--- config.mk ---
export PLATFORM = asap7
export DESIGN_NAME = steer_sched
export DESIGN_NICKNAME = d
export VERILOG_FILES = /design/src/rtl/steer_sched_pkg.sv /design/src/rtl/steer_slot.sv /design/src/rtl/steer_sched.sv
export SDC_FILE = /design/constraint.sdc
export NUM_CORES = 1
export LEC_CHECK = 0
export ABC_AREA = 0
export BUFFER_PORTS_ARGS = -buffer_cell BUFx4_ASAP7_75t_R
export CAP_MARGIN = 20
export CORE_ASPECT_RATIO = 1.2
export CORE_MARGIN = 2
export CORE_UTILIZATION = 29
export CORNER = TC
export DETAILED_ROUTE_END_ITERATION = 10
export GPL_TIMING_DRIVEN = 0
export SLEW_MARGIN = 20
export SYNTH_ARGS = -nofsm -noshare
export SYNTH_HDL_FRONTEND = slang
export SYNTH_HIERARCHICAL = 1
export SYNTH_MINIMUM_KEEP_SIZE = 0
export SYNTH_SLANG_ARGS = --single-unit
--- constraint.sdc ---
# times in ps, capacitances in fF
create_clock -name clock -period 720 [get_ports clock]
set_clock_uncertainty 15 [all_clocks]
set_input_delay 72 -clock clock [delete_from_list [all_inputs] [get_ports clock]]
set_output_delay 72 -clock clock [all_outputs]
set_load 1 [all_outputs]
--- src/rtl/steer_sched_pkg.sv ---
`default_nettype none
// ============================================================================
// Module      : steer_sched_pkg
// Description : Shared types and constants for the steering-move scheduler.
//               Holds the per-slot state encoding, the angle width used on
//               every pwm_ctrl channel, and a recommended timeout value.
// Revision    : 1.0  initial release
// ============================================================================
package steer_sched_pkg;

  localparam int ANGLE_W     = 12;

  // Recommended value for timeout_cycles when software has no better figure.
  localparam int DEF_TIMEOUT = 1_000_000;

  typedef enum logic [1:0] {
    S_IDLE   = 2'd0,
    S_PEND   = 2'd1,
    S_ACTIVE = 2'd2,
    S_ABORT  = 2'd3
  } slot_state_t;

endpackage
`default_nettype wire

--- src/rtl/steer_slot.sv ---
`default_nettype none
// ============================================================================
// Module      : steer_slot
// Description : One wheel's move tracker. Holds the pending angle, runs the
//               IDLE/PEND/ACTIVE/ABORT state machine, times the move, arms
//               on a low angle_done so a stale done level is never taken,
//               and holds abort_angle for ABORT_HOLD cycles.
// Ports       : clock, reset         clock / async active-high reset
//               req, req_angle       request strobe and angle for this wheel
//               grant                arbiter grant (comb, this cycle)
//               abort_all            abort active move, drop queued request
//               fail_clear           clear fail_sticky
//               angle_done           done level from pwm_ctrl
//               startup_fail         failure level from pwm_ctrl
//               timeout_cycles       move timeout, 0 disables
//               is_pend              slot waiting for a grant
//               busy                 slot in ACTIVE or ABORT
//               pending              request queued and not yet granted
//               angle_update         1-cycle grant pulse
//               target_angle         angle handed to pwm_ctrl
//               abort_angle          abort to pwm_ctrl
//               done_pulse           1-cycle successful completion
//               fail_sticky          timeout / startup failure flag
// Revision    : 1.0  initial release
// ============================================================================
module steer_slot
  import steer_sched_pkg::*;
#(
  parameter int TMO_W      = 24,
  parameter int ABORT_HOLD = 4
) (
  input  logic               clock,
  input  logic               reset,
  input  logic               req,
  input  logic [ANGLE_W-1:0] req_angle,
  input  logic               grant,
  input  logic               abort_all,
  input  logic               fail_clear,
  input  logic               angle_done,
  input  logic               startup_fail,
  input  logic [TMO_W-1:0]   timeout_cycles,
  output logic               is_pend,
  output logic               busy,
  output logic               pending,
  output logic               angle_update,
  output logic [ANGLE_W-1:0] target_angle,
  output logic               abort_angle,
  output logic               done_pulse,
  output logic               fail_sticky
);

  localparam int HOLD_W = (ABORT_HOLD > 1) ? $clog2(ABORT_HOLD) : 1;

  slot_state_t        state;
  logic [ANGLE_W-1:0] pend_angle;
  logic               stored;     // request captured while a move is in flight
  logic               armed;      // angle_done seen low since the grant
  logic [TMO_W-1:0]   timer;
  logic [HOLD_W-1:0]  hold_cnt;

  logic [TMO_W-1:0]   timer_inc;
  logic               timed_out;
  logic               req_take;
  logic               stored_keep;

  // Timer counts completed ACTIVE cycles; the comparison uses the value the
  // current cycle will bring it to, so a move is aborted after exactly
  // timeout_cycles ACTIVE cycles.
  assign timer_inc   = (&timer) ? timer : timer + TMO_W'(1);
  assign timed_out   = (timeout_cycles != '0) && (timer_inc == timeout_cycles);
  assign req_take    = req & ~abort_all;
  assign stored_keep = (stored | req) & ~abort_all;

  assign is_pend = (state == S_PEND);
  assign busy    = (state == S_ACTIVE) || (state == S_ABORT);
  assign pending = is_pend | stored;

  always_ff @(posedge clock or posedge reset) begin
    if (reset) begin
      state        <= S_IDLE;
      pend_angle   <= '0;
      stored       <= 1'b0;
      armed        <= 1'b0;
      timer        <= '0;
      hold_cnt     <= '0;
      angle_update <= 1'b0;
      target_angle <= '0;
      abort_angle  <= 1'b0;
      done_pulse   <= 1'b0;
      fail_sticky  <= 1'b0;
    end else begin
      angle_update <= 1'b0;
      done_pulse   <= 1'b0;
      // A failure set later in this block overrides the clear.
      if (fail_clear) fail_sticky <= 1'b0;

      case (state)
        S_IDLE: begin
          if (req_take) begin
            pend_angle <= req_angle;
            state      <= S_PEND;
          end
        end

        S_PEND: begin
          if (abort_all) begin
            state <= S_IDLE;
          end else begin
            if (req) pend_angle <= req_angle;
            if (grant) begin
              target_angle <= pend_angle;
              angle_update <= 1'b1;
              state        <= S_ACTIVE;
              timer        <= '0;
              armed        <= 1'b0;
              // A same-cycle request becomes the next queued move.
              stored       <= req;
            end
          end
        end

        S_ACTIVE: begin
          if (req_take) pend_angle <= req_angle;
          if (abort_all) begin
            state       <= S_ABORT;
            abort_angle <= 1'b1;
            hold_cnt    <= '0;
            stored      <= 1'b0;
          end else if (startup_fail) begin
            fail_sticky <= 1'b1;
            state       <= stored_keep ? S_PEND : S_IDLE;
            stored      <= 1'b0;
          end else if (timed_out) begin
            fail_sticky <= 1'b1;
            state       <= S_ABORT;
            abort_angle <= 1'b1;
            hold_cnt    <= '0;
            stored      <= stored_keep;
          end else if (armed && angle_done) begin
            done_pulse <= 1'b1;
            state      <= stored_keep ? S_PEND : S_IDLE;
            stored     <= 1'b0;
          end else begin
            timer  <= timer_inc;
            stored <= stored_keep;
            if (!angle_done) armed <= 1'b1;
          end
        end

        S_ABORT: begin
          if (req_take) pend_angle <= req_angle;
          if (hold_cnt == HOLD_W'(ABORT_HOLD - 1)) begin
            abort_angle <= 1'b0;
            state       <= stored_keep ? S_PEND : S_IDLE;
            stored      <= 1'b0;
          end else begin
            hold_cnt <= hold_cnt + HOLD_W'(1);
            stored   <= stored_keep;
          end
        end

        default: state <= S_IDLE;
      endcase
    end
  end

endmodule
`default_nettype wire

--- src/rtl/steer_sched.sv ---
`default_nettype none
// ============================================================================
// Module      : steer_sched
// Description : Steering-move scheduler for NUM_WHEELS pwm_ctrl channels.
//               Queues per-wheel target angles and grants at most MAX_ACTIVE
//               concurrent moves, one grant per cycle, round-robin.
// Ports       : clock, reset         clock / async active-high reset
//               sched_enable         allow new grants
//               req_valid/req_angle  per-wheel request strobes and angles
//               timeout_cycles       move timeout, 0 disables
//               abort_all            abort active moves, flush queued ones
//               fail_clear           clear fail_sticky
//               angle_done           per-wheel done levels from pwm_ctrl
//               startup_fail         per-wheel failure levels from pwm_ctrl
//               angle_update         per-wheel grant pulses
//               target_angle         per-wheel angles to pwm_ctrl
//               abort_angle          per-wheel aborts to pwm_ctrl
//               pending/busy         per-wheel queue / in-flight status
//               done_pulse           per-wheel completion pulses
//               fail_sticky          per-wheel failure flags
//               active_count         wheels in ACTIVE or ABORT
// Revision    : 1.0  initial release
// ============================================================================
module steer_sched
  import steer_sched_pkg::*;
#(
  parameter int NUM_WHEELS = 4,
  parameter int MAX_ACTIVE = 2,
  parameter int TMO_W      = 24,
  parameter int ABORT_HOLD = 4
) (
  input  logic                          clock,
  input  logic                          reset,
  input  logic                          sched_enable,
  input  logic [NUM_WHEELS-1:0]         req_valid,
  input  logic [ANGLE_W*NUM_WHEELS-1:0] req_angle,
  input  logic [TMO_W-1:0]              timeout_cycles,
  input  logic                          abort_all,
  input  logic                          fail_clear,
  input  logic [NUM_WHEELS-1:0]         angle_done,
  input  logic [NUM_WHEELS-1:0]         startup_fail,
  output logic [NUM_WHEELS-1:0]         angle_update,
  output logic [ANGLE_W*NUM_WHEELS-1:0] target_angle,
  output logic [NUM_WHEELS-1:0]         abort_angle,
  output logic [NUM_WHEELS-1:0]         pending,
  output logic [NUM_WHEELS-1:0]         busy,
  output logic [NUM_WHEELS-1:0]         done_pulse,
  output logic [NUM_WHEELS-1:0]         fail_sticky,
  output logic [2:0]                    active_count
);

  localparam int PTR_W = (NUM_WHEELS > 1) ? $clog2(NUM_WHEELS) : 1;

  logic [NUM_WHEELS-1:0] pend_vec;
  logic [NUM_WHEELS-1:0] grant_vec;
  logic [PTR_W-1:0]      rr_ptr;
  logic [PTR_W-1:0]      win_idx;
  logic [PTR_W-1:0]      probe;
  logic                  win_found;
  logic                  grant_ok;
  int                    sum;

  generate
    for (genvar i = 0; i < NUM_WHEELS; i++) begin : g_slot
      steer_slot #(
        .TMO_W      (TMO_W),
        .ABORT_HOLD (ABORT_HOLD)
      ) u_slot (
        .clock          (clock),
        .reset          (reset),
        .req            (req_valid[i]),
        .req_angle      (req_angle[i*ANGLE_W +: ANGLE_W]),
        .grant          (grant_vec[i]),
        .abort_all      (abort_all),
        .fail_clear     (fail_clear),
        .angle_done     (angle_done[i]),
        .startup_fail   (startup_fail[i]),
        .timeout_cycles (timeout_cycles),
        .is_pend        (pend_vec[i]),
        .busy           (busy[i]),
        .pending        (pending[i]),
        .angle_update   (angle_update[i]),
        .target_angle   (target_angle[i*ANGLE_W +: ANGLE_W]),
        .abort_angle    (abort_angle[i]),
        .done_pulse     (done_pulse[i]),
        .fail_sticky    (fail_sticky[i])
      );
    end
  endgenerate

  // Slots in ABORT still count: the motor is still being driven off.
  always_comb begin
    active_count = '0;
    for (int k = 0; k < NUM_WHEELS; k++) begin
      active_count = active_count + {2'b00, busy[k]};
    end
  end

  assign grant_ok = sched_enable && !abort_all && (int'(active_count) < MAX_ACTIVE);

  // Round-robin search: first PEND slot at or after rr_ptr, wrapping.
  always_comb begin
    win_found = 1'b0;
    win_idx   = '0;
    probe     = '0;
    sum       = 0;
    grant_vec = '0;
    for (int k = 0; k < NUM_WHEELS; k++) begin
      sum = int'(rr_ptr) + k;
      if (sum >= NUM_WHEELS) sum = sum - NUM_WHEELS;
      probe = PTR_W'(sum);
      if (!win_found && pend_vec[probe]) begin
        win_found = 1'b1;
        win_idx   = probe;
      end
    end
    if (grant_ok && win_found) grant_vec[win_idx] = 1'b1;
  end

  always_ff @(posedge clock or posedge reset) begin
    if (reset) begin
      rr_ptr <= '0;
    end else if (grant_ok && win_found) begin
      rr_ptr <= (win_idx == PTR_W'(NUM_WHEELS - 1)) ? '0 : win_idx + PTR_W'(1);
    end
  end

endmodule
`default_nettype wire

==> reports/summary.md, run 1 <==
The run gives 17,500 as the number of global-route vias before repair. The average detailed-routed wire length per instance is 2.62 um. The first routing iteration left 347 violations. For the worst slew slack as a fraction of its limit, the log shows 0.628. The final count of pins violating max slew came out at 0. Input and output buffers added on the ports amount to 163. The mean post-synth cell area was 0.135 um^2; the setup violation total in the final timing report was 0. In this run the power spent charging and discharging nets is 0.730 mW. The count of standard-cell rows is 116, and the gate count of the mapped netlist is 1,805.

Counting every sink on the clock net gives 234. The internal portion of the total power is 1.18 mW. The congestion estimate from routability-driven global placement came to 0.594.

The number of hold violations in the final report was 0. The post-synthesis sequential element count was 234; the worst supply voltage drop on vdd was 0.00218 V. The flow ran to the end, and the final reports show no timing, DRC or antenna violations. The power share of the sequential group was 0.313.

The final net count is 2,369. The number of diodes added for antenna fixing came out at 0. After detailed routing, the total wire length is 6.75 mm. For this run, the number of Yosys warnings is 36. The global router's overall resource usage was 0.0718; the total clock buffers created by CTS was 16.

Clock input transition at the sequential cells of the worst setup and hold paths: 18 ps. The initial standard-cell utilization of the core is 0.294, and the final period demand of the worst path is 666 ps. The number of setup buffers added after CTS is 0. After legalization and detailed placement, the total HPWL measured 5.17 mm. The first global-routing pass estimated 10.1 mm of wire. The chip width was 30.4 um; the switching share of total power was 0.382. For the pin with the worst max-slew slack, the measured transition is 119 ps. The die covers 1090 um^2.

The total overflow left after global routing is 0. The data required time at the worst endpoint is 770 ps. The setup path with the least slack is of type reg2reg. The final period utilization was 0.925. The fraction of final layout cells with drive strength greater than 1 was 0.351; the number of maximum-capacitance violations was 0.

The combined area of all synthesized cells was 243 um^2; the maximum frequency from static timing analysis was 1500 MHz. For the fraction of power consumed by the clock network, the log shows 0.166. The share of total power in combinational logic is 0.520.

The run gives 88 ps as the clock network latency to the later pin of the worst-skew pair. The tools report the nature of the critical path startpoint as a register. The detail route stage leaves a number of antenna-violating nets equal to 0. The share of synthesized flip-flops with an asynchronous set or reset was 1.00; the y dimension of the die was 35.7 um. The path class of the tightest hold or removal check is in2reg. The floorplan step defined a core boundary enclosing 825 um^2. The main flop type after synthesis was DFFASRHQNx1_ASAP7_75t_R. After filler insertion, the fill cell instance count of the layout stands at 3,875. Entering global routing, the biggest net connects 27 pins.

The tools report the maximum level of the CTS H-tree as 1. After detailed routing, the number of remaining DRC violations is 0. The sequential cell area fraction in the yosys report is 0.365, and the post-synthesis to final-layout area growth is 19.8%. For the count of vias placed by the detailed router, the log shows 19,200. The critical path capture point type is a register. Dividing the detail-routed via count by the number of cells gives 7.45.

The run gives 164 as the I/O pin count. The reported leakage power is 224 nW. The sum of negative setup slack was 0 ps. The power density normalized to cell area is 6560 nW/um^2. The clock tree root buffer cell was BUFx8_ASAP7_75t_R. TritonCTS built the clock tree.

The run gives 717 ps as the data arrival time of the critical path. The logs give 4.28 ps for the final hold slack and 4 for the first-pass iteration count of the detailed router. In this run the worst path has a maximum fanout of 11. Setup repair after global routing left no endpoint under its margin. The longest clock path from root to sink contains 3 buffers. After synthesis, the netlist uses 46 different library cells.
sequential cells by signal, indices dropped and copies added, names as in the netlist, 8 cells and up:
| signal | cells |
|---|---|
| g_slot.u_slot/target_angle | 48 |
| g_slot.u_slot/state | 8 |
| g_slot.u_slot/hold_cnt | 8 |
| g_slot.u_slot/pend_angle | 48 |
| g_slot.u_slot/timer | 96 |
layout make-up:
class	count	area [um^2]	area share
inverters	195	8.59	0.0295
plain buffers	108	10.0	0.0345
flip-flops and latches	234	88.7	0.305
well taps	291	8.49	0.0292
repair buffers	227	23.0	0.0790
tie cells	234	10.2	0.0352
clock inverters	8	1.17	0.00401
clock buffers	19	5.37	0.0184
multi-input cells	1263	135	0.465
layer usage:
metal  wire (um)  track usage
M2          2500        0.161
M3          3350        0.152
M4           622       0.0158
M5           276       0.0194
M6             0            0
M7             0            0
what timing repair did:
action / in CTS / in global routing
hold buffers: 56 / 0
resized for setup: 0 / 0
endpoints found under the hold margin: 67 / 0
critical path, cell delays in order (launching register included):
cell and delay [ps]:
DFFASRHQNx1_ASAP7_75t_R 55, BUFx2_ASAP7_75t_R 35, INVx1_ASAP7_75t_R 64, FAx1_ASAP7_75t_R 113
INVx1_ASAP7_75t_R 24, AND2x2_ASAP7_75t_R 27, OR4x1_ASAP7_75t_R 47, NOR2x1_ASAP7_75t_R 19
AND2x2_ASAP7_75t_R 25, BUFx2_ASAP7_75t_R 32, NAND2x1_ASAP7_75t_R 29, INVx1_ASAP7_75t_R 60
BUFx2_ASAP7_75t_R 56, OA21x2_ASAP7_75t_R 31
Yosys cell counts, types with 41 or more instances:
cell type                count  share of area
XNOR2x2_ASAP7_75t_R         46          0.030
OAI21x1_ASAP7_75t_R         89          0.043
DFFASRHQNx1_ASAP7_75t_R    234           0.37
OR3x1_ASAP7_75t_R          116          0.042
OA21x2_ASAP7_75t_R         182          0.076
NAND2x1_ASAP7_75t_R        163          0.059
AND2x2_ASAP7_75t_R          43          0.015
OA211x2_ASAP7_75t_R         48          0.023
AND3x1_ASAP7_75t_R          44          0.016
AOI21x1_ASAP7_75t_R         41          0.020
NOR2x1_ASAP7_75t_R          47          0.017
INVx1_ASAP7_75t_R          195          0.035
OR2x2_ASAP7_75t_R           46          0.017
OR4x1_ASAP7_75t_R           61          0.026
BUFx2_ASAP7_75t_R           56          0.017
AO21x1_ASAP7_75t_R         118          0.042
cell usage in the layout (no fill, tap or decap), types with 23 or more instances in the layout:
| cell type | synthesis | layout |
|---|---|---|
| BUFx6f_ASAP7_75t_R | 23 | 23 |
| INVx1_ASAP7_75t_R | 195 | 191 |
| AOI21x1_ASAP7_75t_R | 41 | 41 |
| OAI21x1_ASAP7_75t_R | 89 | 89 |
| XNOR2x2_ASAP7_75t_R | 46 | 46 |
| XOR2x2_ASAP7_75t_R | 30 | 30 |
| OA211x2_ASAP7_75t_R | 48 | 48 |
| DFFASRHQNx1_ASAP7_75t_R | 234 | 234 |
| OR2x2_ASAP7_75t_R | 46 | 46 |
| BUFx3_ASAP7_75t_R | 27 | 27 |
| OA21x2_ASAP7_75t_R | 182 | 182 |
| OR4x1_ASAP7_75t_R | 61 | 61 |
| AND3x1_ASAP7_75t_R | 44 | 44 |
| OR3x1_ASAP7_75t_R | 116 | 116 |
| AO21x1_ASAP7_75t_R | 118 | 118 |
| NAND2x1_ASAP7_75t_R | 163 | 163 |
| TIEHIx1_ASAP7_75t_R | 5 | 234 |
| BUFx2_ASAP7_75t_R | 56 | 112 |
| AND2x2_ASAP7_75t_R | 43 | 43 |
| BUFx4_ASAP7_75t_R | 0 | 163 |
| NOR2x1_ASAP7_75t_R | 47 | 47 |
| AND4x1_ASAP7_75t_R | 23 | 23 |
cell families after synthesis:
| family | synth area share |
|---|---|
| AO/OA/AOI/OAI | 0.270 |
| buffers and inverters | 0.0764 |
| AND/OR/NAND/NOR | 0.234 |
| other | 0.000900 |
| adder cells (fa/ha/maj) | 0.000840 |
| XOR/XNOR | 0.0523 |
| flip-flops | 0.365 |
metrics by stage:
stage                util  std cells  total power, mW  area (um^2)  setup WS (ps)
global placement    0.337       2488             1.58          278           63.2
detailed placement  0.340       2496             1.59          280           56.5
global route        0.353       2579             1.98          291           17.6
finish              0.353       2579             1.91          291           53.9
floorplan               -       2034             1.36          253            154
CTS                 0.353       2579             1.92          291           48.3
power by group through the flow:
stage	clock [mW]	combinational [mW]	sequential, mW
2_1_floorplan	0	0.770	0.590
5_1_grt	0.334	1.04	0.606
3_3_place_gp	0	0.975	0.605
6_report	0.318	0.994	0.599
3_5_place_dp	0	0.988	0.606
4_1_cts	0.321	0.997	0.599
final timing paths:
check | from | end | slack, ps | cells past startpoint
hold reg to reg | g_slot[0].u_slot/fail_sticky | g_slot[0].u_slot/fail_sticky | 41 | 1
hold / removal | startup_fail[3] | g_slot[3].u_slot/done_pulse | 4 | 3
max in group asynchronous | reset | g_slot[2].u_slot/target_angle[5] | 561 | 5
setup reg to reg | g_slot[1].u_slot/state[1] | g_slot[2].u_slot/target_angle[4] | 54 | 13
min in group asynchronous | reset | rr_ptr[1] | 6 | 3
setup / recovery | g_slot[1].u_slot/state[1] | g_slot[2].u_slot/target_angle[4] | 54 | 13
(Power assumes the default switching activity.)
==> run 2, diff against run 1 <==
--- a/config.mk
+++ b/config.mk
@@ -14,6 +14,7 @@
 export CORNER = TC
 export DETAILED_ROUTE_END_ITERATION = 10
 export GPL_TIMING_DRIVEN = 0
+export RECOVER_POWER = 25
 export SLEW_MARGIN = 20
 export SYNTH_ARGS = -nofsm -noshare
 export SYNTH_HDL_FRONTEND = slang
==> run 2 against run 1 <==
  * Core utilization down 0.11 points
  * Wire length is essentially flat
  * Setup slack worse by 0.67 ps
  * Critical path type unchanged
  * Global-route usage stayed put
  * Maximum frequency is 0.10% lower
  * Flip-flop and latch count unchanged
  * Final cell count unchanged
  * The run now ends with negative hold slack unresolved
  * Sequential power hardly changed
  * Largest power group unchanged
  * Design area down 0.31%
  * First-iteration DRC count fell by 4.0%
  * Total power is essentially flat
==> reports/summary.md, run 2 (synthesis gave the netlist of run 1 again) <==
The flow ran to the end, but the final reports show violations. The final reports fail on negative hold slack. The area taken by flip-flops and latches came out at 88.7 um^2 (unchanged). The register ranked first by flip-flop count was g_slot.u_slot/timer (unchanged). The run gives 27 (unchanged) as the pin count of the biggest net entering global routing. The count of vias placed by the detailed router is 19,200 (about the same), and the number of buffers inserted for hold repair after clock tree synthesis is 56 (unchanged). For the count of nets left with antenna violations after detail routing, the log shows 0 (unchanged). The final period demand of the worst path came out at 667 ps (was 666 ps). The final period utilization came out at 0.926 (was 0.925).

The total clock buffers created by CTS is 16 (unchanged). The reg-to-reg endpoint was g_slot[2].u_slot/target_angle[4] (unchanged). The fraction of final layout cells with drive strength greater than 1 is 0.349 (was 0.351). Number of hold violations in the final report: 2 (was 0). The standard cell core area is 825 um^2 (unchanged). Commonest cells after routing, fill and taps aside: DFFASRHQNx1_ASAP7_75t_R, TIEHIx1_ASAP7_75t_R, INVx1_ASAP7_75t_R, OA21x2_ASAP7_75t_R, NAND2x1_ASAP7_75t_R (was DFFASRHQNx1_ASAP7_75t_R, TIEHIx1_ASAP7_75t_R, INVx1_ASAP7_75t_R, OA21x2_ASAP7_75t_R).

Worst slew slack as a fraction of its limit: 0.433 (was 0.628). The routed via count divided by cell count is 7.46 (was 7.45), and the clock network latency to the later pin of the worst-skew pair is 87 ps (was 88 ps). The total global routing overflow is 0 (unchanged), and the post-placement cell count is 2,496 (unchanged). The largest driver fanout on the critical path is 11 (unchanged). The run gives 1500 MHz (about the same) as the maximum frequency from static timing analysis.

The nature of the critical path startpoint was a register (unchanged). The logs give 0.294 (unchanged) for the initial standard-cell utilization of the core and 1.91 mW (about the same) for the power consumption. Number of setup buffers added after CTS: 0 (unchanged). Chip width: 30.4 um (unchanged). The run gives 771 ps (was 770 ps) as the data required time at the worst endpoint. The run gives 1 (unchanged) as the maximum level of the CTS H-tree.

The run gives 0.594 (unchanged) as the placer's final routability congestion estimate. The sum of negative setup slack came out at 0 ps (unchanged). The sum of routed wire length over all layers was 6.76 mm (was 6.75 mm).

The detailed-placement wirelength estimate came out at 5.17 mm (unchanged). The launch point of the worst path was g_slot[1].u_slot/state[1] (unchanged). The critical path capture point type was a register (unchanged). The logs give 0.00218 V (about the same) for the worst supply voltage drop on vdd and 0.0718 (unchanged) for the global router's overall resource usage. The flip-flop count of the largest register, all copies and words added came out at 96 (unchanged). For the setup violation total in the final timing report, the log shows 0 (unchanged).

The classification of the worst-slack hold path is in2async (was in2reg). The number of port buffers is 163 (unchanged). Setup repair after global routing left no endpoint under its margin. Average detailed-routed wire length per instance: 2.62 um (about the same).

Largest regs: g_slot.u_slot/timer: 96 flops, g_slot.u_slot/pend_angle: 48 flops, g_slot.u_slot/target_angle: 48 flops (unchanged). The maximum count of clock buffers along a single path was 3 (unchanged); the first-pass iteration count of the detailed router was 4 (unchanged). The number of DRC markers in iteration 0 is 333 (was 347), and the post-synthesis to final-layout area growth is 19.4% (was 19.8%). The first-pass GRT wire length came out at 10.1 mm (unchanged). The logs give 0 (unchanged) for the final count of pins violating max slew and 164 (unchanged) for the I/O pin count. The number of maximum-capacitance violations came out at 0 (unchanged).

The tools report the area of combinational cells with multiple inputs as 135 um^2 (unchanged). Worst setup path endpoint: g_slot[2].u_slot/target_angle[4] (unchanged). For the final net count, the log shows 2,369 (unchanged). The tools report the number of fillers in the final layout as 3,877 (was 3,875). The category of the most critical setup path is reg2reg (unchanged). The data arrival time of the critical path was 717 ps (about the same); the number of clock sinks seen by CTS was 234 (unchanged).

The tools report the M2 routed wirelength after detailed routing as 2.51 mm (was 2.50 mm). The number of cells in the finished layout apart from fillers was 2,579 (unchanged); the detailed-routed wire length on M4 was 615 um (was 622 um). For the overall die area, the log shows 1090 um^2 (unchanged). The tools report the number of diodes added for antenna fixing as 0 (unchanged). The worst reg-to-reg path cell count came out at 13 (unchanged). The launching point of the worst reg2reg path was g_slot[1].u_slot/state[1] (unchanged). The actual transition at the worst max-transition pin came out at 182 ps (was 119 ps). TritonCTS built the clock tree. The total of cells resized after clock tree synthesis came out at 0 (unchanged). The tools report the clock tree root buffer cell as BUFx8_ASAP7_75t_R (unchanged). The clock input transition at the sequential cells of the worst setup and hold paths is 15 ps (was 18 ps), and the flop-to-flop setup slack is 53 ps (was 54 ps). The M3 wire length is 3.36 mm (was 3.35 mm), and the count of standard-cell rows is 116 (unchanged). The y dimension of the die came out at 35.7 um (unchanged). The number of global-route vias before repair was 17,500 (unchanged). The reported leakage power came out at 223 nW (was 224 nW).

The power density normalized to cell area works out to 6580 nW/um^2 (was 6560 nW/um^2). The DRC violation count after routing was 0 (unchanged); the final hold slack was -0.411 ps (was 4.28 ps).
-- run 2: report_power, final --
| group | internal (mW) | switching, mW | total [mW] |
|---|---|---|---|
| Sequential | 0.498 | 0.101 | 0.599 |
| Combinational | 0.517 | 0.474 | 0.992 |
| Clock | 0.163 | 0.154 | 0.318 |
| Total | 1.18 | 0.730 | 1.91 |
-- run 2: cell type report --
cell class,count,area share
Multi-Input combinational cell,1263,0.467
Sequential cell,234,0.306
Timing Repair Buffer,227,0.0763
Tie cell,234,0.0353
Buffer,108,0.0346
Inverter,195,0.0294
Tap cell,291,0.0293
Clock buffer,19,0.0185
Clock inverter,8,0.00402
-- run 2: how the worst min path moves through the flow --
stage               cells past startpoint                           end  slack (ps)
global placement                        1        g_slot[3].u_slot/armed          41
global route                            3                     rr_ptr[1]          -2
finish                                  3                     rr_ptr[1]        -0.4
floorplan                               1  g_slot[0].u_slot/fail_sticky          40
detailed placement                      1        g_slot[1].u_slot/armed          42
CTS                                     3   g_slot[3].u_slot/done_pulse         0.6
-- run 2: stage by stage --
| stage | util | hold WS, ps | cell area, um^2 | setup slack (ps) |
|---|---|---|---|---|
| after floorplan | - | 39.7 | 253 | 154 |
| after global placement | 0.337 | 41.3 | 278 | 63.2 |
| after detailed placement | 0.340 | 41.9 | 280 | 56.5 |
| after CTS | 0.353 | 0.588 | 291 | 48.3 |
| after global routing | 0.351 | -2.13 | 290 | 17.6 |
| final | 0.351 | -0.411 | 290 | 53.2 |
-- run 2: routing by layer --
metal  vias up  track usage  share of wire
M1        7042            -              -
M2       10900        0.161           0.37
M3        1115        0.152           0.50
M4         182       0.0158          0.091
M5           0       0.0194          0.041
M6           0            0              0
M7           -            0              0
-- run 2: critical path, cell delays in order, from the launching register on --
cell and delay [ps]:
DFFASRHQNx1_ASAP7_75t_R 55, BUFx2_ASAP7_75t_R 35, INVx1_ASAP7_75t_R 64, FAx1_ASAP7_75t_R 113, INVx1_ASAP7_75t_R 24, AND2x2_ASAP7_75t_R 27
OR4x1_ASAP7_75t_R 47, NOR2x1_ASAP7_75t_R 19, AND2x2_ASAP7_75t_R 25, BUFx2_ASAP7_75t_R 32, NAND2x1_ASAP7_75t_R 29, INVx1_ASAP7_75t_R 61
BUFx2_ASAP7_75t_R 56, OA21x2_ASAP7_75t_R 31
==> run 3, diff against run 2 <==
--- a/config.mk
+++ b/config.mk
@@ -9,7 +9,7 @@
 export BUFFER_PORTS_ARGS = -buffer_cell BUFx4_ASAP7_75t_R
 export CAP_MARGIN = 20
 export CORE_ASPECT_RATIO = 1.2
-export CORE_MARGIN = 2
+export CORE_MARGIN = 1
 export CORE_UTILIZATION = 29
 export CORNER = TC
 export DETAILED_ROUTE_END_ITERATION = 10
==> run 3 against run 2 <==
  * The flow now finishes without violations
  * Design area barely moved
  * Clock-buffer cell count rose by 4
  * Flip-flop and latch count did not move
  * Worst hold slack improved by 4.1 ps
  * First-iteration DRC count rose by 8.1%
  * Final cell count barely moved
  * Maximum frequency barely moved
  * Clock power rose by 3%
  * Sequential power barely moved
  * Sequential share of layout area barely moved
  * Setup slack improved by 0.34 ps
  * Non-clock buffer count did not move
  * Largest power group unchanged
==> reports/summary.md, run 3 (synthesis gave the netlist of run 1 again) <==
The flow ran to the end, and the final reports show no timing, DRC or antenna violations. The reg-to-reg endpoint is g_slot[2].u_slot/target_angle[4] (unchanged). TritonCTS built the clock tree. The number of port buffers was 163 (unchanged); the I/O pin count was 164 (unchanged).

The final hold slack is 3.66 ps (was -0.411 ps), and the clock input transition at the sequential cells of the worst setup and hold paths is 15 ps (about the same). The total global routing overflow came out at 0 (unchanged). The maximum frequency from static timing analysis came out at 1500 MHz (about the same). The logs give 88 ps (was 87 ps) for the clock network latency to the later pin of the worst-skew pair and 223 nW (about the same) for the reported leakage power. The run gives 360 (was 333) as the number of DRC markers in iteration 0. The logs give 56 (unchanged) for the number of buffers inserted for hold repair after clock tree synthesis and 3 (unchanged) for the maximum count of clock buffers along a single path. The data required time at the worst endpoint was 771 ps (about the same). For the overall die area, the log shows 958 um^2 (was 1090 um^2). The clock tree root buffer cell is BUFx8_ASAP7_75t_R (unchanged).

Largest regs: g_slot.u_slot/timer: 96 flops, g_slot.u_slot/pend_angle: 48 flops, g_slot.u_slot/target_angle: 48 flops (unchanged). The actual transition at the worst max-transition pin works out to 158 ps (was 182 ps). The average detailed-routed wire length per instance was 2.57 um (was 2.62 um). The post-synthesis to final-layout area growth works out to 19.3% (was 19.4%).

The run gives 6.63 mm (was 6.76 mm) as the sum of routed wire length over all layers. The routed via count divided by cell count works out to 7.58 (was 7.46). For the number of diodes added for antenna fixing, the log shows 0 (unchanged). The run gives 0.505 (was 0.433) as the worst slew slack as a fraction of its limit. The tools report the sum of negative setup slack as 0 ps (unchanged).

The power density normalized to cell area was 6610 nW/um^2 (was 6580 nW/um^2); the chip width was 28.4 um (was 30.4 um). The final net count was 2,369 (unchanged). The final period utilization is 0.926 (about the same). Classification of the worst-slack hold path: in2async (unchanged).

The fraction of final layout cells with drive strength greater than 1 works out to 0.349 (unchanged). The number of setup buffers added after CTS was 0 (unchanged). The total of cells resized after clock tree synthesis is 0 (unchanged). For the maximum level of the CTS H-tree, the log shows 1 (unchanged). Setup repair after global routing left no endpoint under its margin. The tools report the cell area after placement as 281 um^2 (was 280 um^2).

Number of clock sinks seen by CTS: 234 (unchanged). The worst reg-to-reg path cell count was 13 (unchanged); the setup violation total in the final timing report was 0 (unchanged). The tools report the placer's final routability congestion estimate as 0.602 (was 0.594). The y dimension of the die was 33.7 um (was 35.7 um). The initial standard-cell utilization of the core is 0.292 (was 0.294).

The first-pass GRT wire length was 10.0 mm (was 10.1 mm); the largest driver fanout on the critical path was 11 (unchanged). The tools report the number of hold violations in the final report as 0 (was 2). The data arrival time of the critical path was 717 ps (about the same).

The run gives 117 (was 116) as the count of standard-cell rows. Nature of the critical path startpoint: a register (unchanged). For the global router's overall resource usage, the log shows 0.0814 (was 0.0718). The tools report the launching point of the worst reg2reg path as g_slot[1].u_slot/state[1] (unchanged). Category of the most critical setup path: reg2reg (unchanged). The number of maximum-capacitance violations is 0 (unchanged). Count of nets left with antenna violations after detail routing: 0 (unchanged). The tools report the total clock buffers created by CTS as 16 (unchanged). The logs give 832 um^2 (was 825 um^2) for the standard cell core area and 0 (unchanged) for the DRC violation count after routing. Commonest cells after routing, fill and taps aside: DFFASRHQNx1_ASAP7_75t_R, TIEHIx1_ASAP7_75t_R, INVx1_ASAP7_75t_R, OA21x2_ASAP7_75t_R, NAND2x1_ASAP7_75t_R (unchanged).

The detailed-placement wirelength estimate is 4.99 mm (was 5.17 mm). The tools report the worst supply voltage drop on vdd as 0.00165 V (was 0.00218 V). The final standard cell area without fillers was 290 um^2 (about the same); the final period demand of the worst path was 666 ps (was 667 ps). The tools report the final count of pins violating max slew as 0 (unchanged).

The critical path capture point type is a register (unchanged). The number of global-route vias before repair was 17,700 (was 17,500). For the count of vias placed by the detailed router, the log shows 19,600 (was 19,200). For the pin count of the biggest net entering global routing, the log shows 26 (was 27). The run gives 5 (was 4) as the first-pass iteration count of the detailed router. Register ranked first by flip-flop count: g_slot.u_slot/timer (unchanged). The flop-to-flop setup slack came out at 54 ps (was 53 ps). The flip-flop count of the largest register, all copies and words added works out to 96 (unchanged).
## run 3: cell types whose count changed in the layout (fill, tap and decap cells not counted), sizes merged
cell,change
INV,-2
BUF,+4
CKINVDC,-2
## run 3: final cells by class
cell class	count	area (um^2)
Sequential cell	234	88.7
Multi-Input combinational cell	1263	135
Tap cell	293	8.54
Timing Repair Buffer	227	21.9
Clock inverter	4	0.408
Inverter	195	8.53
Buffer	108	10.0
Tie cell	234	10.2
Fill cell	3851	543
Clock buffer	23	6.05
## run 3: worst max-delay path by stage
stage	from	endpoint	slack, ps	cells past startpoint
6_report	g_slot[1].u_slot/state[1]	g_slot[2].u_slot/target_angle[4]	54	13
5_1_grt	g_slot[1].u_slot/state[1]	g_slot[2].u_slot/target_angle[4]	23	13
4_1_cts	g_slot[1].u_slot/state[1]	g_slot[2].u_slot/target_angle[3]	50	13
3_5_place_dp	g_slot[1].u_slot/state[1]	g_slot[2].u_slot/target_angle[3]	58	13
3_3_place_gp	g_slot[1].u_slot/state[1]	g_slot[2].u_slot/target_angle[5]	72	13
2_1_floorplan	g_slot[1].u_slot/state[1]	g_slot[2].u_slot/target_angle[3]	154	13
## run 3: report_power, final
group | internal (mW) | switching (mW) | leakage [nW]
clock | 0.179 | 0.150 | 9.86
sequential | 0.498 | 0.101 | 38.8
combinational | 0.517 | 0.473 | 174
## run 3: layer usage
metal  wire length [um]  GRT usage  part of all wire  up-vias
M1                    -          -                 -     7041
M2                 2450      0.187              0.37    11100
M3                 3410      0.175              0.51     1216
M4                  571     0.0152             0.086      163
M5                  206     0.0177             0.031        4
M6                    0          0                 0        2
M7                    0          0                 0        -
## run 3: worst max-delay path: stages (launching register included)
cell	delay, ps
DFFASRHQNx1_ASAP7_75t_R	54
BUFx2_ASAP7_75t_R	35
INVx1_ASAP7_75t_R	65
FAx1_ASAP7_75t_R	111
INVx1_ASAP7_75t_R	24
AND2x2_ASAP7_75t_R	27
OR4x1_ASAP7_75t_R	47
NOR2x1_ASAP7_75t_R	20
AND2x2_ASAP7_75t_R	25
BUFx2_ASAP7_75t_R	31
NAND2x1_ASAP7_75t_R	29
INVx1_ASAP7_75t_R	62
BUFx2_ASAP7_75t_R	56
OA21x2_ASAP7_75t_R	31
## run 3: metrics by stage
stage,total power [mW],util,cells,setup slack [ps]
after detailed placement,1.59,0.337,2498,58.5
after CTS,1.93,0.350,2581,50.3
final,1.92,0.348,2581,53.5
after global routing,1.99,0.348,2581,22.7
after floorplan,1.36,-,2034,154
after global placement,1.58,0.334,2490,72.4
